**src/rtl/int_pkg.sv**
```systemverilog
// Shared types and constants for the nested interrupt controller.
// Stack depth depends on INT_NEST_EN: 3 when it is defined, 1 otherwise.
package int_pkg;

  typedef enum logic [1:0] {
    IDLE   = 2'd0,
    ISSUE  = 2'd1,
    SETTLE = 2'd2
  } int_state_e;

  localparam int LVL_W = 2;

  typedef struct packed {
    logic [31:0]      epc;
    logic [LVL_W-1:0] level;
  } stk_entry_t;

  localparam logic [31:0] ISR1_ADDR_DEF = 32'h0000_0100;
  localparam logic [31:0] ISR2_ADDR_DEF = 32'h0000_0200;
  localparam logic [31:0] ISR3_ADDR_DEF = 32'h0000_0300;

`ifdef INT_NEST_EN
  localparam int STACK_DEPTH = 3;
`else
  localparam int STACK_DEPTH = 1;
`endif

  // Level 1..3 maps to the in-service marker of source 1..3; level 0 is user code.
  function automatic logic [2:0] level_onehot(input logic [LVL_W-1:0] lvl);
    case (lvl)
      2'd1:    level_onehot = 3'b001;
      2'd2:    level_onehot = 3'b010;
      2'd3:    level_onehot = 3'b100;
      default: level_onehot = 3'b000;
    endcase
  endfunction

endpackage

```
**src/rtl/int_level_stack.sv**
```systemverilog
// EPC/level stack for the interrupt controller. Depth comes from the package
// (INT_NEST_EN selects 3, otherwise 1). Push on full / pop on empty are ignored;
// the controller never requests either since levels strictly increase.
module int_level_stack
  import int_pkg::*;
(
  input  logic       clk,
  input  logic       rst,
  input  logic       push,
  input  logic       pop,
  input  stk_entry_t push_data,
  output stk_entry_t top,
  output logic       empty
);

  stk_entry_t mem_q [STACK_DEPTH];
  stk_entry_t mem_d [STACK_DEPTH];
  logic [1:0] cnt_q, cnt_d;

  // Next entry contents and fill count.
  always_comb begin
    cnt_d = cnt_q;
    for (int i = 0; i < STACK_DEPTH; i++) mem_d[i] = mem_q[i];
    if (push && (cnt_q < 2'(STACK_DEPTH))) begin
      for (int i = 0; i < STACK_DEPTH; i++) begin
        if (cnt_q == 2'(i)) mem_d[i] = push_data;
      end
      cnt_d = cnt_q + 2'd1;
    end else if (pop && (cnt_q != 2'd0)) begin
      cnt_d = cnt_q - 2'd1;
    end
  end

  // Top-of-stack view: the most recently pushed entry.
  always_comb begin
    top = '0;
    for (int i = 0; i < STACK_DEPTH; i++) begin
      if (cnt_q == 2'(i + 1)) top = mem_q[i];
    end
  end

  assign empty = (cnt_q == 2'd0);

  // Stack storage and count registers.
  always_ff @(posedge clk or posedge rst) begin
    if (rst) begin
      cnt_q <= 2'd0;
      for (int i = 0; i < STACK_DEPTH; i++) mem_q[i] <= '0;
    end else begin
      cnt_q <= cnt_d;
      for (int i = 0; i < STACK_DEPTH; i++) mem_q[i] <= mem_d[i];
    end
  end

endmodule

```
**src/rtl/nested_int_ctrl.sv**
```systemverilog
// Priority-based nestable interrupt controller for the 5-stage pipeline.
// INT_NEST_EN defined: higher-priority sources preempt a running ISR.
// INT_NEST_EN undefined: a source is accepted only from user code (level 0).
// Handshake: resume_valid qualifies resume_pc; an interrupt is taken only in a
// cycle where resume_valid=1, and a waiting candidate is never dropped while it is 0.
module nested_int_ctrl
  import int_pkg::*;
#(
  parameter logic [31:0] ISR1_ADDR  = ISR1_ADDR_DEF,
  parameter logic [31:0] ISR2_ADDR  = ISR2_ADDR_DEF,
  parameter logic [31:0] ISR3_ADDR  = ISR3_ADDR_DEF,
  parameter int          SETTLE_CYC = 3
) (
  input  logic        clk,
  input  logic        RST,
  input  logic [2:0]  break_i,
  input  logic [31:0] resume_pc,
  input  logic        resume_valid,
  input  logic        eret,
  output logic        int_req,
  output logic [31:0] isr_entry,
  output logic        ret_valid,
  output logic [31:0] epc_o,
  output logic [2:0]  iw,
  output logic [2:0]  ir_sig,
  output logic        busy
);

  int_state_e  state_q, state_d;
  logic [2:0]  cnt_q, cnt_d;
  logic [2:0]  brk_q, iw_q, iw_d, ir_q, ir_d;
  logic [1:0]  cur_level_q, cur_level_d;
  logic        int_req_q, int_req_d, ret_valid_q, ret_valid_d;
  logic        eret_pend_q, eret_pend_d;
  logic [31:0] isr_q, isr_d, epc_q, epc_d;

  logic [2:0]  rise, clr;
  logic        arb_ok, cand_valid, do_eret, push, pop, empty;
  logic [1:0]  cand_lvl;
  stk_entry_t  push_data, top;

  int_level_stack u_stack (
    .clk       (clk),
    .rst       (RST),
    .push      (push),
    .pop       (pop),
    .push_data (push_data),
    .top       (top),
    .empty     (empty)
  );

  assign rise      = break_i & ~brk_q;
  assign push_data = '{epc: resume_pc, level: cur_level_q};

`ifdef INT_NEST_EN
  assign arb_ok = 1'b1;
`else
  assign arb_ok = (cur_level_q == 2'd0);
`endif

  // Candidate: highest pending source whose level exceeds the current level.
  always_comb begin
    cand_valid = 1'b0;
    cand_lvl   = 2'd0;
    if (arb_ok) begin
      if (iw_q[2] && (cur_level_q < 2'd3)) begin
        cand_valid = 1'b1;
        cand_lvl   = 2'd3;
      end else if (iw_q[1] && (cur_level_q < 2'd2)) begin
        cand_valid = 1'b1;
        cand_lvl   = 2'd2;
      end else if (iw_q[0] && (cur_level_q == 2'd0)) begin
        cand_valid = 1'b1;
        cand_lvl   = 2'd1;
      end
    end
  end

  // FSM next state, issue/return bookkeeping and pending-flag update.
  always_comb begin
    state_d     = state_q;
    cnt_d       = cnt_q;
    cur_level_d = cur_level_q;
    ir_d        = ir_q;
    isr_d       = isr_q;
    epc_d       = epc_q;
    eret_pend_d = eret_pend_q;
    int_req_d   = 1'b0;
    ret_valid_d = 1'b0;
    clr         = 3'b000;
    do_eret     = 1'b0;
    push        = 1'b0;
    pop         = 1'b0;

    case (state_q)
      IDLE: begin
        if (eret) begin
          do_eret = 1'b1;
        end else if (cand_valid && resume_valid) begin
          push        = 1'b1;
          state_d     = ISSUE;
          cur_level_d = cand_lvl;
          clr         = level_onehot(cand_lvl);
          ir_d        = level_onehot(cand_lvl);
          int_req_d   = 1'b1;
          case (cand_lvl)
            2'd3:    isr_d = ISR3_ADDR;
            2'd2:    isr_d = ISR2_ADDR;
            default: isr_d = ISR1_ADDR;
          endcase
        end
      end
      ISSUE: begin
        state_d = SETTLE;
        cnt_d   = 3'(SETTLE_CYC - 1);
        if (eret) eret_pend_d = 1'b1;
      end
      SETTLE: begin
        do_eret     = eret | eret_pend_q;
        eret_pend_d = 1'b0;
        if (cnt_q == 3'd0) state_d = IDLE;
        else               cnt_d   = cnt_q - 3'd1;
      end
      default: state_d = IDLE;
    endcase

    if (do_eret && !empty) begin
      pop         = 1'b1;
      epc_d       = top.epc;
      ret_valid_d = 1'b1;
      cur_level_d = top.level;
      ir_d        = level_onehot(top.level);
    end

    iw_d = (iw_q & ~clr) | rise;
  end

  // State and output registers.
  always_ff @(posedge clk or posedge RST) begin
    if (RST) begin
      state_q     <= IDLE;
      cnt_q       <= 3'd0;
      brk_q       <= 3'b000;
      iw_q        <= 3'b000;
      ir_q        <= 3'b000;
      cur_level_q <= 2'd0;
      int_req_q   <= 1'b0;
      ret_valid_q <= 1'b0;
      eret_pend_q <= 1'b0;
      isr_q       <= 32'h0;
      epc_q       <= 32'h0;
    end else begin
      state_q     <= state_d;
      cnt_q       <= cnt_d;
      brk_q       <= break_i;
      iw_q        <= iw_d;
      ir_q        <= ir_d;
      cur_level_q <= cur_level_d;
      int_req_q   <= int_req_d;
      ret_valid_q <= ret_valid_d;
      eret_pend_q <= eret_pend_d;
      isr_q       <= isr_d;
      epc_q       <= epc_d;
    end
  end

  assign int_req   = int_req_q;
  assign isr_entry = isr_q;
  assign ret_valid = ret_valid_q;
  assign epc_o     = epc_q;
  assign iw        = iw_q;
  assign ir_sig    = ir_q;
  assign busy      = (state_q != IDLE);

endmodule

```
**config.mk**
```make
export PLATFORM = asap7
export DESIGN_NAME = nested_int_ctrl
export DESIGN_NICKNAME = d
export VERILOG_FILES = /design/src/rtl/int_pkg.sv /design/src/rtl/int_level_stack.sv /design/src/rtl/nested_int_ctrl.sv
export SDC_FILE = /design/constraint.sdc
export NUM_CORES = 1
export LEC_CHECK = 0
export ABC_AREA = 1
export BUFFER_PORTS_ARGS = -buffer_cell BUFx4_ASAP7_75t_R
export CAP_MARGIN = 20
export CORE_MARGIN = 1.2
export CORE_UTILIZATION = 51
export CORNER = BC
export DETAILED_ROUTE_END_ITERATION = 6
export GPL_TIMING_DRIVEN = 0
export HOLD_SLACK_MARGIN = 12.0
export PLACE_DENSITY = 0.86
export SLEW_MARGIN = 5
export SYNTH_ARGS = -nofsm -noshare
export SYNTH_HDL_FRONTEND = slang
export SYNTH_HIERARCHICAL = 1
export SYNTH_MINIMUM_KEEP_SIZE = 0
export SYNTH_SLANG_ARGS = --single-unit
```
**constraint.sdc**
```tcl
# times in ps, capacitances in fF
create_clock -name clk -period 235 [get_ports clk]
set_input_delay 0 -clock clk [delete_from_list [all_inputs] [get_ports clk]]
set_output_delay 0 -clock clk [all_outputs]
set_load 1 [all_outputs]
```
-- Yosys cells after proc, flatten, opt, wreduce, memory -nomap -nowiden
Index checks and enable logic that the tools add are counted.
- add/sub/neg operators: 3
- magnitude comparators: 3
- eq/ne operators: 15
- mux-type cells: 39
- bitwise gates (word level): 7
- reduce and logical (&&, ||, !) cells: 24
- operators by type and width (cell ; number):
    two-way mux 34 bit ; 1
    two-way mux 2 bit ; 12
    two-way mux 3 bit ; 8
    case mux 10 bit (2 select lines) ; 1
    case mux 3 bit (3 select lines) ; 2
    nonzero test 2 bit ; 6
    two-way mux 1 bit ; 11
    == test 2 bit (second input constant) ; 5
    != test 2 bit (second input constant) ; 5
    AND reduction 3 bit ; 3
    == test 2 x 1 -> 1 bit (second input constant) ; 4
    logical AND 1 bit ; 7
    AND 3 bit ; 2
    logical NOT 2 bit ; 3
    NOT 3 bit ; 2
    case mux 2 bit (3 select lines) ; 1
    case mux 3 bit (2 select lines) ; 1
    AND reduction 2 bit ; 3
    < comparator 2 bit (second input constant) ; 2
    case mux 1 bit (2 select lines) ; 2
    logical NOT 3 bit ; 1
    bitwise OR 3 bit ; 1
    subtractor 3 x 1 -> 3 bit (second input constant) ; 1
    adder 2 x 1 -> 2 bit (second input constant) ; 1
    other kinds (6) ; 6
- bits in registers: 119
- input bits: 39
- output and inout bits: 73
- logic and storage cells: 105

-- Logic depth before layout (Yosys ltp)
Gate-level depths: netlist (run 1).
- depth in word-level cells: 14
- depth in mapped cells: 12
- depth with buffers taken out: 8

-- Cells and area by module
The synthesis (run 1) kept the hierarchy.
- modules (own cells, without submodules) (module ; instances ; cells each ; area an instance (sq um) ; sequential area each (sq um)):
    nested_int_ctrl ; 1 ; 293 ; 39.031 ; 20.091
    int_level_stack ; 1 ; 235 ; 30.837 ; 13.647

-- Worst setup path after synthesis (run 1)
Ideal clock, no wire load.
- kind: register -> register
- start: register u_stack.cnt_q[0]
- end: register u_stack.cnt_q[0]
- setup time: 15.2 ps
- data arrival time: 227.7 ps
- required time: 219.8 ps
- setup slack: -7.9 ps
- cell stages (with the launch flop): 12
- path buffers: 3
- period minus slack after synthesis: 242.9 ps
- path through: DFFASRHQNx1 NAND2x2 BUFx12f INVx1 INVx1 NAND2x1 AOI21x1 BUFx6f BUFx6f INVx1 NOR2x1 AOI21x1
- longest elaborated chain between the ends: 6
- elaborated cells on any way between the ends: 13
- those cells by class: 2 x add/sub; 1 x order compare; 3 x mux; 7 x reduce/logical
- RTL lines (item ; line ; source):
    start: declaration ; int_level_stack.sv:18 ; logic [1:0] cnt_q, cnt_d;
    start signal: assignment ; int_level_stack.sv:50 ; cnt_q <= cnt_d;
    logical NOT 2 bit ; int_level_stack.sv:42 ; assign empty = (cnt_q == 2'd0);
    named net empty ; nested_int_ctrl.sv:38 ; logic arb_ok, cand_valid, do_eret, push, pop, empty;
    logical NOT 1 bit ; nested_int_ctrl.sv:127 ; if (do_eret && !empty) begin
    logical AND 1 bit ; nested_int_ctrl.sv:127 ;
    two-way mux 1 bit ; nested_int_ctrl.sv:127 ;
    named net pop ; nested_int_ctrl.sv:38 ;
    logical AND 1 bit ; int_level_stack.sv:29 ; end else if (pop && (cnt_q != 2'd0)) begin
    nonzero test 2 bit (no source line) ; - ;
The timed path passes the listed nets, and every way through them passes these cells. The select of a mux whose other input is x is not followed.
A chain may end at the register's enable or synchronous reset.

-- Final worst setup path (run 1)
- start: register cur_level_q[1]
- end: register u_stack/mem_q[19] (netlist name)
- longest elaborated chain between the ends: 12
- elaborated cells on any way between the ends: 16
- those cells by class: 2 x order compare; 7 x mux; 7 x reduce/logical
- RTL lines (item ; line ; source):
    start: declaration ; nested_int_ctrl.sv:32 ; logic [1:0] cur_level_q, cur_level_d;
    start signal: assignment ; nested_int_ctrl.sv:158 ; cur_level_q <= cur_level_d;
    logical NOT 2 bit ; nested_int_ctrl.sv:58, nested_int_ctrl.sv:72 ;
    logical AND 1 bit ; nested_int_ctrl.sv:72 ; end else if (iw_q[0] && (cur_level_q == 2'd0)) begin
    two-way mux 1 bit ; nested_int_ctrl.sv:72 ;
    two-way mux 1 bit ; nested_int_ctrl.sv:69 ; end else if (iw_q[1] && (cur_level_q < 2'd2)) begin
    two-way mux 1 bit ; nested_int_ctrl.sv:66 ; if (iw_q[2] && (cur_level_q < 2'd3)) begin
    two-way mux 1 bit * ; nested_int_ctrl.sv:65 ; if (arb_ok) begin
    logical AND 1 bit * ; nested_int_ctrl.sv:99 ; end else if (cand_valid && resume_valid) begin
    two-way mux 1 bit * (3 in series) ; - ;
    named net int_req_d ; nested_int_ctrl.sv:33 ; logic int_req_q, int_req_d, ret_valid_q, ret_valid_d;
    logical AND 1 bit * ; int_level_stack.sv:24 ; if (push && (cnt_q < 2'(STACK_DEPTH))) begin
    AND reduction 2 bit (no source line) * ; - ;
Mark *: on every way through the listed nets, which the timed path passes. The rest lies on a longest branch.

==> reports/metrics.cfg, run 1 <==
[outcome]
status=finished, final reports clean

[logic_synthesis]
synthTopCellsByArea=DFFASRHQNx1, OAI21x1, INVx1
yosysTopAreaCell=DFFASRHQNx1
syn-instance-count=528
synth_cell_types=24
seq_area_frac_synth_pct=48.3
syn_area_per_cell_um2=0.132
ys_ff_latch=89
netlist_area_um2=69.9
synth_top_area_share_pct=48.3
yosysWarnings=33

[finish]
layout_commonest_cell=BUFx2
fin_cells=1005
multi_input_area_um2=24.8
syn2layout_area_growth_pct=45.2
drive_above_1_share_pct=37.9
num_antenna_cells=0
seq_area_um2=33.7
final_cell_area_um2=101
fill_cells=626
mostFrequentLayoutCells=BUFx2, INVx1, BUFx4
nets=955

[worst_setup_path]
critPathMaxFanout=10
slowest_stage=DFFASRHQNx1
reg2reg_depth=9
critPathRequiredTime_ps=280
crit_top_cell=BUFx2
path_cells=BUFx2 -> NAND2x1 -> AOI21x1 -> NAND2x2 -> INVx2 -> NAND3x2 -> BUFx3 -> OAI21x1 -> BUFx2
r2r_slack_ps=8
worstSetupStartpointType=register
critPathCaptureType=register
worstPathArrival_ps=271
path_class=reg -> reg
slowest_delay_ps=40

[routing]
num_vias=5514
drt-wirelength-per-cell_um=1.44
firstDrtPassIters=3
wl_um=1450
drcViolationCount=0
via_per_inst=5.49
ant_nets=0
drtIter0Drc=86

[power_and_ir_drop]
ir_drop_uv=3870
powerDensity_mw_per_mm2=8130
p_leak_nw=56.5
totalPowerFinal_mw=0.825

[sta]
setup_violations=0
period_share_pct=96.5
fin_setup_tns_ps=0
tightestPinTransition_ps=119
maxSlewHeadroom_pct=62.7
min_period_ps=227
finalHoldViolCount=0
setup_ws_ps=8.16
fmax_mhz=4410
slew_viol_final=0
skew_ps=3.03
rsz0062_at_grt=false

[clock_tree]
cts_buffers=9
cts_buffer_depth=2
clock_latency_ps=48
cts-htree-levels=3
cts_tree=done
clock-sinks=89
cts_root_buffer=BUFx4
clk_pin_slew_worst_paths_ps=19

[floorplan]
fp.dieH_um=14.1
die_area_um2=199
die_x_um=14.1
io_pins=112
core_area_um2=132
start_util_pct=53.1
num_rows=42

[placement]
dp_hpwl_um=1020
post-place-ws_ps=-17.5
dp.cells=811
portBuffers=81
placedInstanceArea_um2=86.3
routabilityCongestion=0.561

[global_route]
grt_first_pass_wirelength_um=2420
grt_max_degree=37
first_global_vias=5464
track_usage_pct=9.39
overflow=0

[worst_hold_path]
hold_class=in -> reg
holdPathStages=7

[job]
drv_cap=0

==> synth_stat cells <==
cell,n
NAND2x2,3
XOR2x2,1
INVx2,5
BUFx6f,5
AND2x2,2
BUFx8,1
DFFASRHQNx1,89
NOR2x1,46
INVx1,129
AO22x1,1
NAND3x1,2
TIELOx1,1
BUFx2,40
OA21x2,2
NAND3x2,1
AOI21x1,7
OA211x2,1
NAND2x1,27
BUFx12f,3
AO21x1,36
OAI21x1,83
TIEHIx1,2
BUFx3,7
AND3x1,34
==> where the power goes <==
part	internal [mW]	switching (mW)
clock	0.186	0.186
combinational	0.0748	0.0580
sequential	0.320	0.000572
total	0.580	0.244
==> cell type report <==
type                            instances  area share, %
Tap cell                               84           2.42
Clock inverter                          1         0.0719
Timing Repair Buffer                  261           21.7
Multi-Input combinational cell        246           24.5
Tie cell                              119           5.13
Sequential cell                        89           33.3
Inverter                              134           5.88
Buffer                                 56           5.26
Clock buffer                           15           1.75
==> per-stage QoR <==
step | hold WS (ps) | utilization, %
6_report | 13.7 | 77.0
3_5_place_dp | 7.04 | 65.5
2_1_floorplan | -9.97 | -
3_3_place_gp | 7.02 | 65.2
4_1_cts | 11.7 | 76.4
5_1_grt | 12.4 | 77.0
==> worst max-delay path, delay by kind of cell, from the launching register on <==
kind	cells	cell delay, ps
buffers and inverters	4	83
and+or+nand+nor	3	67
DFF	1	40
AOI/OAI and AO/OA	2	26
==> per-layer routing <==
layer	vias to the layer above	GRT usage [%]	wire length (um)
M7	-	0	0
M6	0	0	0
M5	0	3.03	55
M4	68	2.88	167
M3	345	20.6	760
M2	2882	19.1	462
M1	2219	-	-
==> registers in the layout, summed over array words and instances (netlist names) <==
| signal | flops |
|---|---|
| ir_sig | 3 |
| brk_q | 3 |
| isr_entry | 2 |
| state_q | 2 |
| cur_level_q | 2 |
| ret_valid | 1 |
| iw | 3 |
| int_req | 1 |
| u_stack/cnt_q | 2 |
| eret_pend_q | 1 |
| epc_o | 32 |
| cnt_q | 3 |
| u_stack/mem_q | 34 |
==> cell families (layout without fill, tap and decap cells) <==
logic type             Yosys count  after routing  share of synthesized area, %
buffers and inverters          190            467                          16.0
AO/OA/AOI/OAI                  130            130                          20.2
AND/OR/NAND/NOR                115            115                          15.2
flip-flops                      89             89                          48.3
other                            3            119                         0.188
XOR/XNOR                         1              1                         0.230
==> timing repair <==
action / in CTS / in global routing
setup buffers: 3 / 6
gates resized for setup: 0 / 1
pin swaps: 1 / 0
hold buffers: 167 / 1
hold endpoints to repair: 64 / 16
endpoints found under the setup margin: 40 / 21
==> final timing paths <==
path	start	endpoint
hold reg to reg	u_stack/mem_q[12]	u_stack/mem_q[12]
setup / recovery	cur_level_q[1]	u_stack/mem_q[19]
max in group asynchronous	RST	u_stack/mem_q[23]
hold / removal	resume_pc[18]	u_stack/mem_q[20]
setup reg to reg	cur_level_q[1]	u_stack/mem_q[19]
min in group asynchronous	RST	u_stack/mem_q[0]
(Power assumes the default switching activity.)
==> run 2: changes to the inputs <==
- BUFFER_PORTS_ARGS: -buffer_cell BUFx4_ASAP7_75t_R -> not set
- CORE_UTILIZATION: 51 -> 57
- DONT_BUFFER_PORTS: not set -> 1
- PLACE_DENSITY: 0.86 -> 0.85
- REMOVE_ABC_BUFFERS: not set -> 1
==> run 2 against run 1 <==
  * Die area fell by 8.8%
  * Maximum frequency down 0.66%
  * Cell count down 7.0%
  * Sequential cell count did not move
  * Sequential power barely moved
  * Sequential share of layout area rose by 2.8 points
  * Via count increased by 4.1%
  * Cell area decreased by 7.7%
  * Non-clock buffer count fell by 67
  * Clock-buffer cell count down 2
  * Critical path type unchanged
  * Largest power group unchanged
==> reports/metrics.cfg, run 2 (synthesized netlist as in run 1, its figures left out) <==
[outcome]
status=finished, final reports clean  ; unchanged

[routing]
drt-wirelength-per-cell_um=1.90  ; was 1.44 um
wl_um=1770  ; was 1450 um
drcViolationCount=0  ; unchanged
m2_length_um=499  ; was 462 um
ant_nets=0  ; unchanged
num_vias=5739  ; was 5514
via_per_inst=6.14  ; was 5.49
m3WireLength_um=955  ; was 760 um
m4_wirelength_um=210  ; was 167 um
firstDrtPassIters=3  ; unchanged
drtIter0Drc=79  ; was 86

[clock_tree]
clock_latency_ps=48  ; about the same
cts_root_buffer=BUFx4  ; unchanged
clk_pin_slew_worst_paths_ps=20  ; was 19 ps
cts_buffer_depth=2  ; unchanged
cts_buffers=9  ; unchanged
clock-sinks=89  ; unchanged
cts_tree=done  ; unchanged
cts-htree-levels=3  ; unchanged

[placement]
placedInstanceArea_um2=73.3  ; was 86.3 um^2
dp.cells=673  ; was 811
post-place-ws_ps=-187  ; was -17.5 ps
portBuffers=0  ; was 81
routabilityCongestion=0.522  ; was 0.561
dp_hpwl_um=866  ; was 1020 um

[sta]
finalHoldViolCount=0  ; unchanged
fin_setup_tns_ps=0  ; unchanged
period_share_pct=97.2  ; was 96.5%
setup_violations=0  ; unchanged
rsz0062_at_grt=false  ; unchanged
slew_viol_final=0  ; unchanged
min_period_ps=228  ; was 227 ps
setup_ws_ps=6.66  ; was 8.16 ps
fmax_mhz=4380  ; was 4410 MHz
maxSlewHeadroom_pct=53.3  ; was 62.7%
skew_ps=3.31  ; was 3.03 ps
tightestPinTransition_ps=149  ; was 119 ps
hold_slack_ps=14.2  ; was 13.7 ps

[power_and_ir_drop]
totalPowerFinal_mw=0.806  ; was 0.825 mW
combPwrFrac_pct=16.7  ; was 16.1%
seqPwrFrac_pct=39.7  ; was 38.8%
swShare_pct=32.0  ; was 29.6%
powerDensity_mw_per_mm2=8610  ; was 8130 mW/mm^2
p_leak_nw=46.1  ; was 56.5 nW
cell_internal_pwr_mw=0.548  ; was 0.580 mW
clock_power_share_pct=43.6  ; was 45.1%
ir_drop_uv=5530  ; was 3870 uV
p_sw_mw=0.258  ; was 0.244 mW

[floorplan]
fp.dieH_um=13.5  ; was 14.1 um
die_x_um=13.5  ; was 14.1 um
start_util_pct=58.7  ; was 53.1%
die_area_um2=181  ; was 199 um^2
io_pins=112  ; unchanged
num_rows=40  ; was 42
core_area_um2=119  ; was 132 um^2

[finish]
syn2layout_area_growth_pct=34.0  ; was 45.2%
nets=890  ; was 955
final_cell_area_um2=93.6  ; was 101 um^2
mostFrequentLayoutCells=BUFx2, INVx1, DFFASRHQNx1, TIEHIx1, OAI21x1  ; was BUFx2, INVx1, BUFx4
fin_cells=935  ; was 1005
top_register=u_stack/mem_q  ; unchanged
drive_above_1_share_pct=33.0  ; was 37.9%
largest_reg_flops=34  ; unchanged
num_antenna_cells=0  ; unchanged
finish.utilization_pct=78.7  ; was 77.0%
layout_commonest_cell=BUFx2  ; unchanged

[global_route]
first_global_vias=4953  ; was 5464
gr-usage-m3_pct=22.4  ; was 20.6%
overflow=0  ; unchanged
grt_max_degree=41  ; was 37
grt_first_pass_wirelength_um=2390  ; was 2420 um
gr-usage-m2_pct=20.6  ; was 19.1%
grt-busiest-layer=M3  ; unchanged
track_usage_pct=10.2  ; was 9.39%
grt_util_m4_pct=3.39  ; was 2.88%

[worst_setup_path]
path_class=reg -> reg  ; unchanged
reg2reg_depth=7  ; was 9
rr_startpoint=iw[2]  ; was cur_level_q[1]
r2r_slack_ps=7  ; was 8 ps
worstSetupStartpointType=register  ; unchanged
r2r_end=u_stack/mem_q[21]  ; was u_stack/mem_q[19]
critPathMaxFanout=34  ; was 10
critPathRequiredTime_ps=277  ; was 280 ps
worstPathArrival_ps=270  ; was 271 ps
critPathCaptureType=register  ; unchanged

[worst_hold_path]
hold_class=in -> async  ; was in -> reg

[job]
drv_cap=0  ; unchanged

-- run 2: cell count changes in the layout (fill, tap and decap cells not counted), sizes merged --
cell   change
NAND3      +1
NAND2      +1
BUF       -69
INV        +1
-- run 2: what timing repair did --
item,4_1_cts,5_1_grt
cloned,2,0
endpoints found under the setup margin,74,24
resized for setup,4,1
hold buffers,142,94
hold endpoints to repair,144,39
setup buffers,6,2
pin swaps,2,0
-- run 2: power by group through the flow --
stage,clock network [mW],logic (mW),registers (mW)
after floorplan,0,0.0362,0.330
after global placement,0,0.0389,0.331
after detailed placement,0,0.0417,0.330
after CTS,0.347,0.0916,0.320
after global routing,0.365,0.141,0.320
final,0.351,0.135,0.320
-- run 2: layout make-up --
type                       instances  area (um^2)
sequential                        89         33.7
fill                             491         25.3
multi-input combinational        248         25.2
timing repair buffer             250         19.5
inverter                         134         6.01
tie                              119         5.21
tap                               80         2.33
clock buffer                      13         1.52
clock inverter                     2        0.146
-- run 2: worst max path at each step --
stage,from,endpoint,slack (ps),cells after the start
3_3_place_gp,u_stack/cnt_q[1],cur_level_q[0],-356,8
5_1_grt,iw[2],u_stack/mem_q[21],4,7
4_1_cts,state_q[1],u_stack/mem_q[10],7,7
3_5_place_dp,u_stack/cnt_q[1],epc_o[20],-187,9
2_1_floorplan,u_stack/cnt_q[1],cur_level_q[0],-282,8
6_report,iw[2],u_stack/mem_q[21],7,7
-- run 2: critical path, cell delays in order (launching register included) --
cell and delay (ps):
DFFASRHQNx1 63, AND2x2 24, AOI21x1 16, NAND2x2 14, INVx2 24, INVx6 28
OAI21x1 25, OAI21x1 11
-- run 2: routing by layer --
layer | vias up | part of all wire (%)
M3 | 507 | 54
M4 | 121 | 12
M2 | 3021 | 28
M7 | - | 0
M6 | 0 | 0
M1 | 2090 | -
M5 | 0 | 6.0
==> run 3: changes to the inputs <==
==> constraint.sdc (replaced) <==
# times in ps, capacitances in fF
create_clock -name clk -period 200 [get_ports clk]
set_input_delay 40 -clock clk [delete_from_list [all_inputs] [get_ports clk]]
set_output_delay 40 -clock clk [all_outputs]
set_load 1 [all_outputs]
==> run 3 against run 2 <==
  * Wire length is 19% lower
  * Total power grew 9.4%
  * Via count shrank 14%
  * Sequential cell count is the same
  * First-iteration DRC count rose by 44%
  * Cell count fell by 12%
  * Critical endpoint is now u_stack/mem_q[24]
  * Clock power increased by 15%
  * Clock-buffer cell count is the same
  * Cell area shrank 8.0%
  * Sequential power grew 17%
  * Worst setup slack gained 0.72 ps
  * Die area stayed put
==> reports/metrics.cfg, run 3 (synthesized netlist as in run 1, its figures left out) <==
[sta]
setup_violations=0  ; unchanged
rsz0062_at_grt=false  ; unchanged
skew_ps=3.62  ; was 3.31 ps
slew_viol_final=0  ; unchanged
maxSlewHeadroom_pct=75.3  ; was 53.3%
hold_slack_ps=12.8  ; was 14.2 ps
setup_ws_ps=7.38  ; was 6.66 ps
tightestPinTransition_ps=79.0  ; was 149 ps
period_share_pct=96.3  ; was 97.2%
fmax_mhz=5190  ; was 4380 MHz
finalHoldViolCount=0  ; unchanged
min_period_ps=193  ; was 228 ps

[routing]
m2_length_um=465  ; was 499 um
ant_nets=0  ; unchanged
drt-wirelength-per-cell_um=1.75  ; was 1.90 um
via_per_inst=6.00  ; was 6.14
num_vias=4946  ; was 5739
firstDrtPassIters=4  ; was 3
wl_um=1440  ; was 1770 um
drtIter0Drc=114  ; was 79
m4_wirelength_um=151  ; was 210 um
m3WireLength_um=752  ; was 955 um
drcViolationCount=0  ; unchanged

[outcome]
status=finished, final reports clean  ; unchanged

[placement]
dp_hpwl_um=866  ; unchanged
post-place-ws_ps=-222  ; was -187 ps
portBuffers=0  ; unchanged
placedInstanceArea_um2=73.3  ; unchanged
dp.cells=673  ; unchanged
routabilityCongestion=0.522  ; unchanged

[worst_setup_path]
critPathMaxFanout=11  ; was 34
worstSetupStartpointType=register  ; unchanged
rr_startpoint=state_q[1]  ; was iw[2]
reg2reg_depth=7  ; unchanged
path_class=reg -> reg  ; unchanged
critPathCaptureType=register  ; unchanged
critPathRequiredTime_ps=242  ; was 277 ps
worstPathArrival_ps=235  ; was 270 ps
r2r_slack_ps=7  ; about the same
r2r_end=u_stack/mem_q[24]  ; was u_stack/mem_q[21]

[clock_tree]
clock-sinks=89  ; unchanged
cts_root_buffer=BUFx4  ; unchanged
cts-htree-levels=3  ; unchanged
cts_buffers=9  ; unchanged
clock_latency_ps=48  ; about the same
cts_tree=done  ; unchanged
cts_buffer_depth=2  ; unchanged
clk_pin_slew_worst_paths_ps=19  ; was 20 ps

[worst_hold_path]
hold_class=in -> reg  ; was in -> async
worstHoldStart=resume_pc[3]
hold_end=u_stack/mem_q[5]
holdPathStages=4

[floorplan]
start_util_pct=58.7  ; unchanged
die_area_um2=181  ; unchanged
core_area_um2=119  ; unchanged
fp.dieH_um=13.5  ; unchanged
io_pins=112  ; unchanged
num_rows=40  ; unchanged
die_x_um=13.5  ; unchanged

[finish]
layout_commonest_cell=INVx1  ; was BUFx2
finish.utilization_pct=72.4  ; was 78.7%
fill_cells=542  ; was 491
multi_input_area_um2=25.3  ; was 25.2 um^2
largest_reg_flops=34  ; unchanged
seq_area_um2=33.7  ; unchanged
drive_above_1_share_pct=23.1  ; was 33.0%
fin_cells=824  ; was 935
num_antenna_cells=0  ; unchanged
top_register=u_stack/mem_q  ; unchanged
final_cell_area_um2=86.1  ; was 93.6 um^2
nets=779  ; was 890
mostFrequentLayoutCells=INVx1, BUFx2, DFFASRHQNx1, TIEHIx1, OAI21x1  ; was BUFx2, INVx1, DFFASRHQNx1, TIEHIx1, OAI21x1
syn2layout_area_growth_pct=23.3  ; was 34.0%

[power_and_ir_drop]
clock_power_share_pct=45.9  ; was 43.6%
seqPwrFrac_pct=42.6  ; was 39.7%
ir_drop_uv=7650  ; was 5530 uV
powerDensity_mw_per_mm2=10200  ; was 8610 mW/mm^2
combPwrFrac_pct=11.5  ; was 16.7%
p_sw_mw=0.278  ; was 0.258 mW
p_leak_nw=43.2  ; was 46.1 nW
cell_internal_pwr_mw=0.604  ; was 0.548 mW
swShare_pct=31.5  ; was 32.0%

[global_route]
overflow=0  ; unchanged
track_usage_pct=9.78  ; was 10.2%
first_global_vias=4802  ; was 4953
grt_first_pass_wirelength_um=2290  ; was 2390 um
grt_max_degree=41  ; unchanged

[job]
drv_cap=0  ; unchanged

run 3: stage by stage:
step	total power, mW	TNS [ps]
4_1_cts	0.876	0
5_1_grt	0.906	0
3_5_place_dp	0.437	-11603
3_3_place_gp	0.434	-17143
2_1_floorplan	0.431	-12802
6_report	0.882	0
run 3: worst max-delay path: stages, from the launching register on:
cell and delay (ps):
DFFASRHQNx1 51, NAND2x2 16, NOR2x1 20, NAND2x2 23
INVx4 20, NAND3x2 21, BUFx6f 21, OAI21x1 8
run 3: worst max path at each step:
stage | startpoint | end | slack [ps]
floorplan | u_stack/cnt_q[1] | cur_level_q[0] | -317
global placement | u_stack/cnt_q[1] | cur_level_q[0] | -391
detailed placement | u_stack/cnt_q[1] | epc_o[20] | -222
CTS | state_q[1] | u_stack/mem_q[0] | 4
global route | u_stack/cnt_q[1] | epc_o[28] | 1
finish | state_q[1] | u_stack/mem_q[24] | 7
run 3: cell type report:
cell class	instances	share of cell area, %
clock buffer	13	1.76
clock inverter	2	0.169
timing repair inverter	1	0.169
multi-input combinational	248	29.4
timing repair buffer	138	13.6
tie	119	6.04
tap	80	2.71
sequential	89	39.2
inverter	134	7.06
run 3: timing repair:
item	CTS	global route
gates resized for setup	12	2
setup endpoints to repair	74	47
hold buffers	100	7
setup buffers	19	5
gates cloned	3	0
pin swaps	3	1
hold endpoints to repair	52	16
run 3: power by group through the flow:
stage / logic, mW / registers [mW] / clock network, mW
floorplan: 0.0425 / 0.388 / 0
global placement: 0.0457 / 0.388 / 0
detailed placement: 0.0489 / 0.388 / 0
CTS: 0.0919 / 0.376 / 0.408
global route: 0.107 / 0.376 / 0.424
finish: 0.101 / 0.376 / 0.405
run 3: routing by layer:
layer	GRT usage (%)	vias up	part of all wire (%)
M5	3.26	0	4.9
M7	0	-	0
M2	20.2	2675	32
M1	-	1868	-
M6	0	0	0
M3	21.1	331	52
M4	3.13	72	10
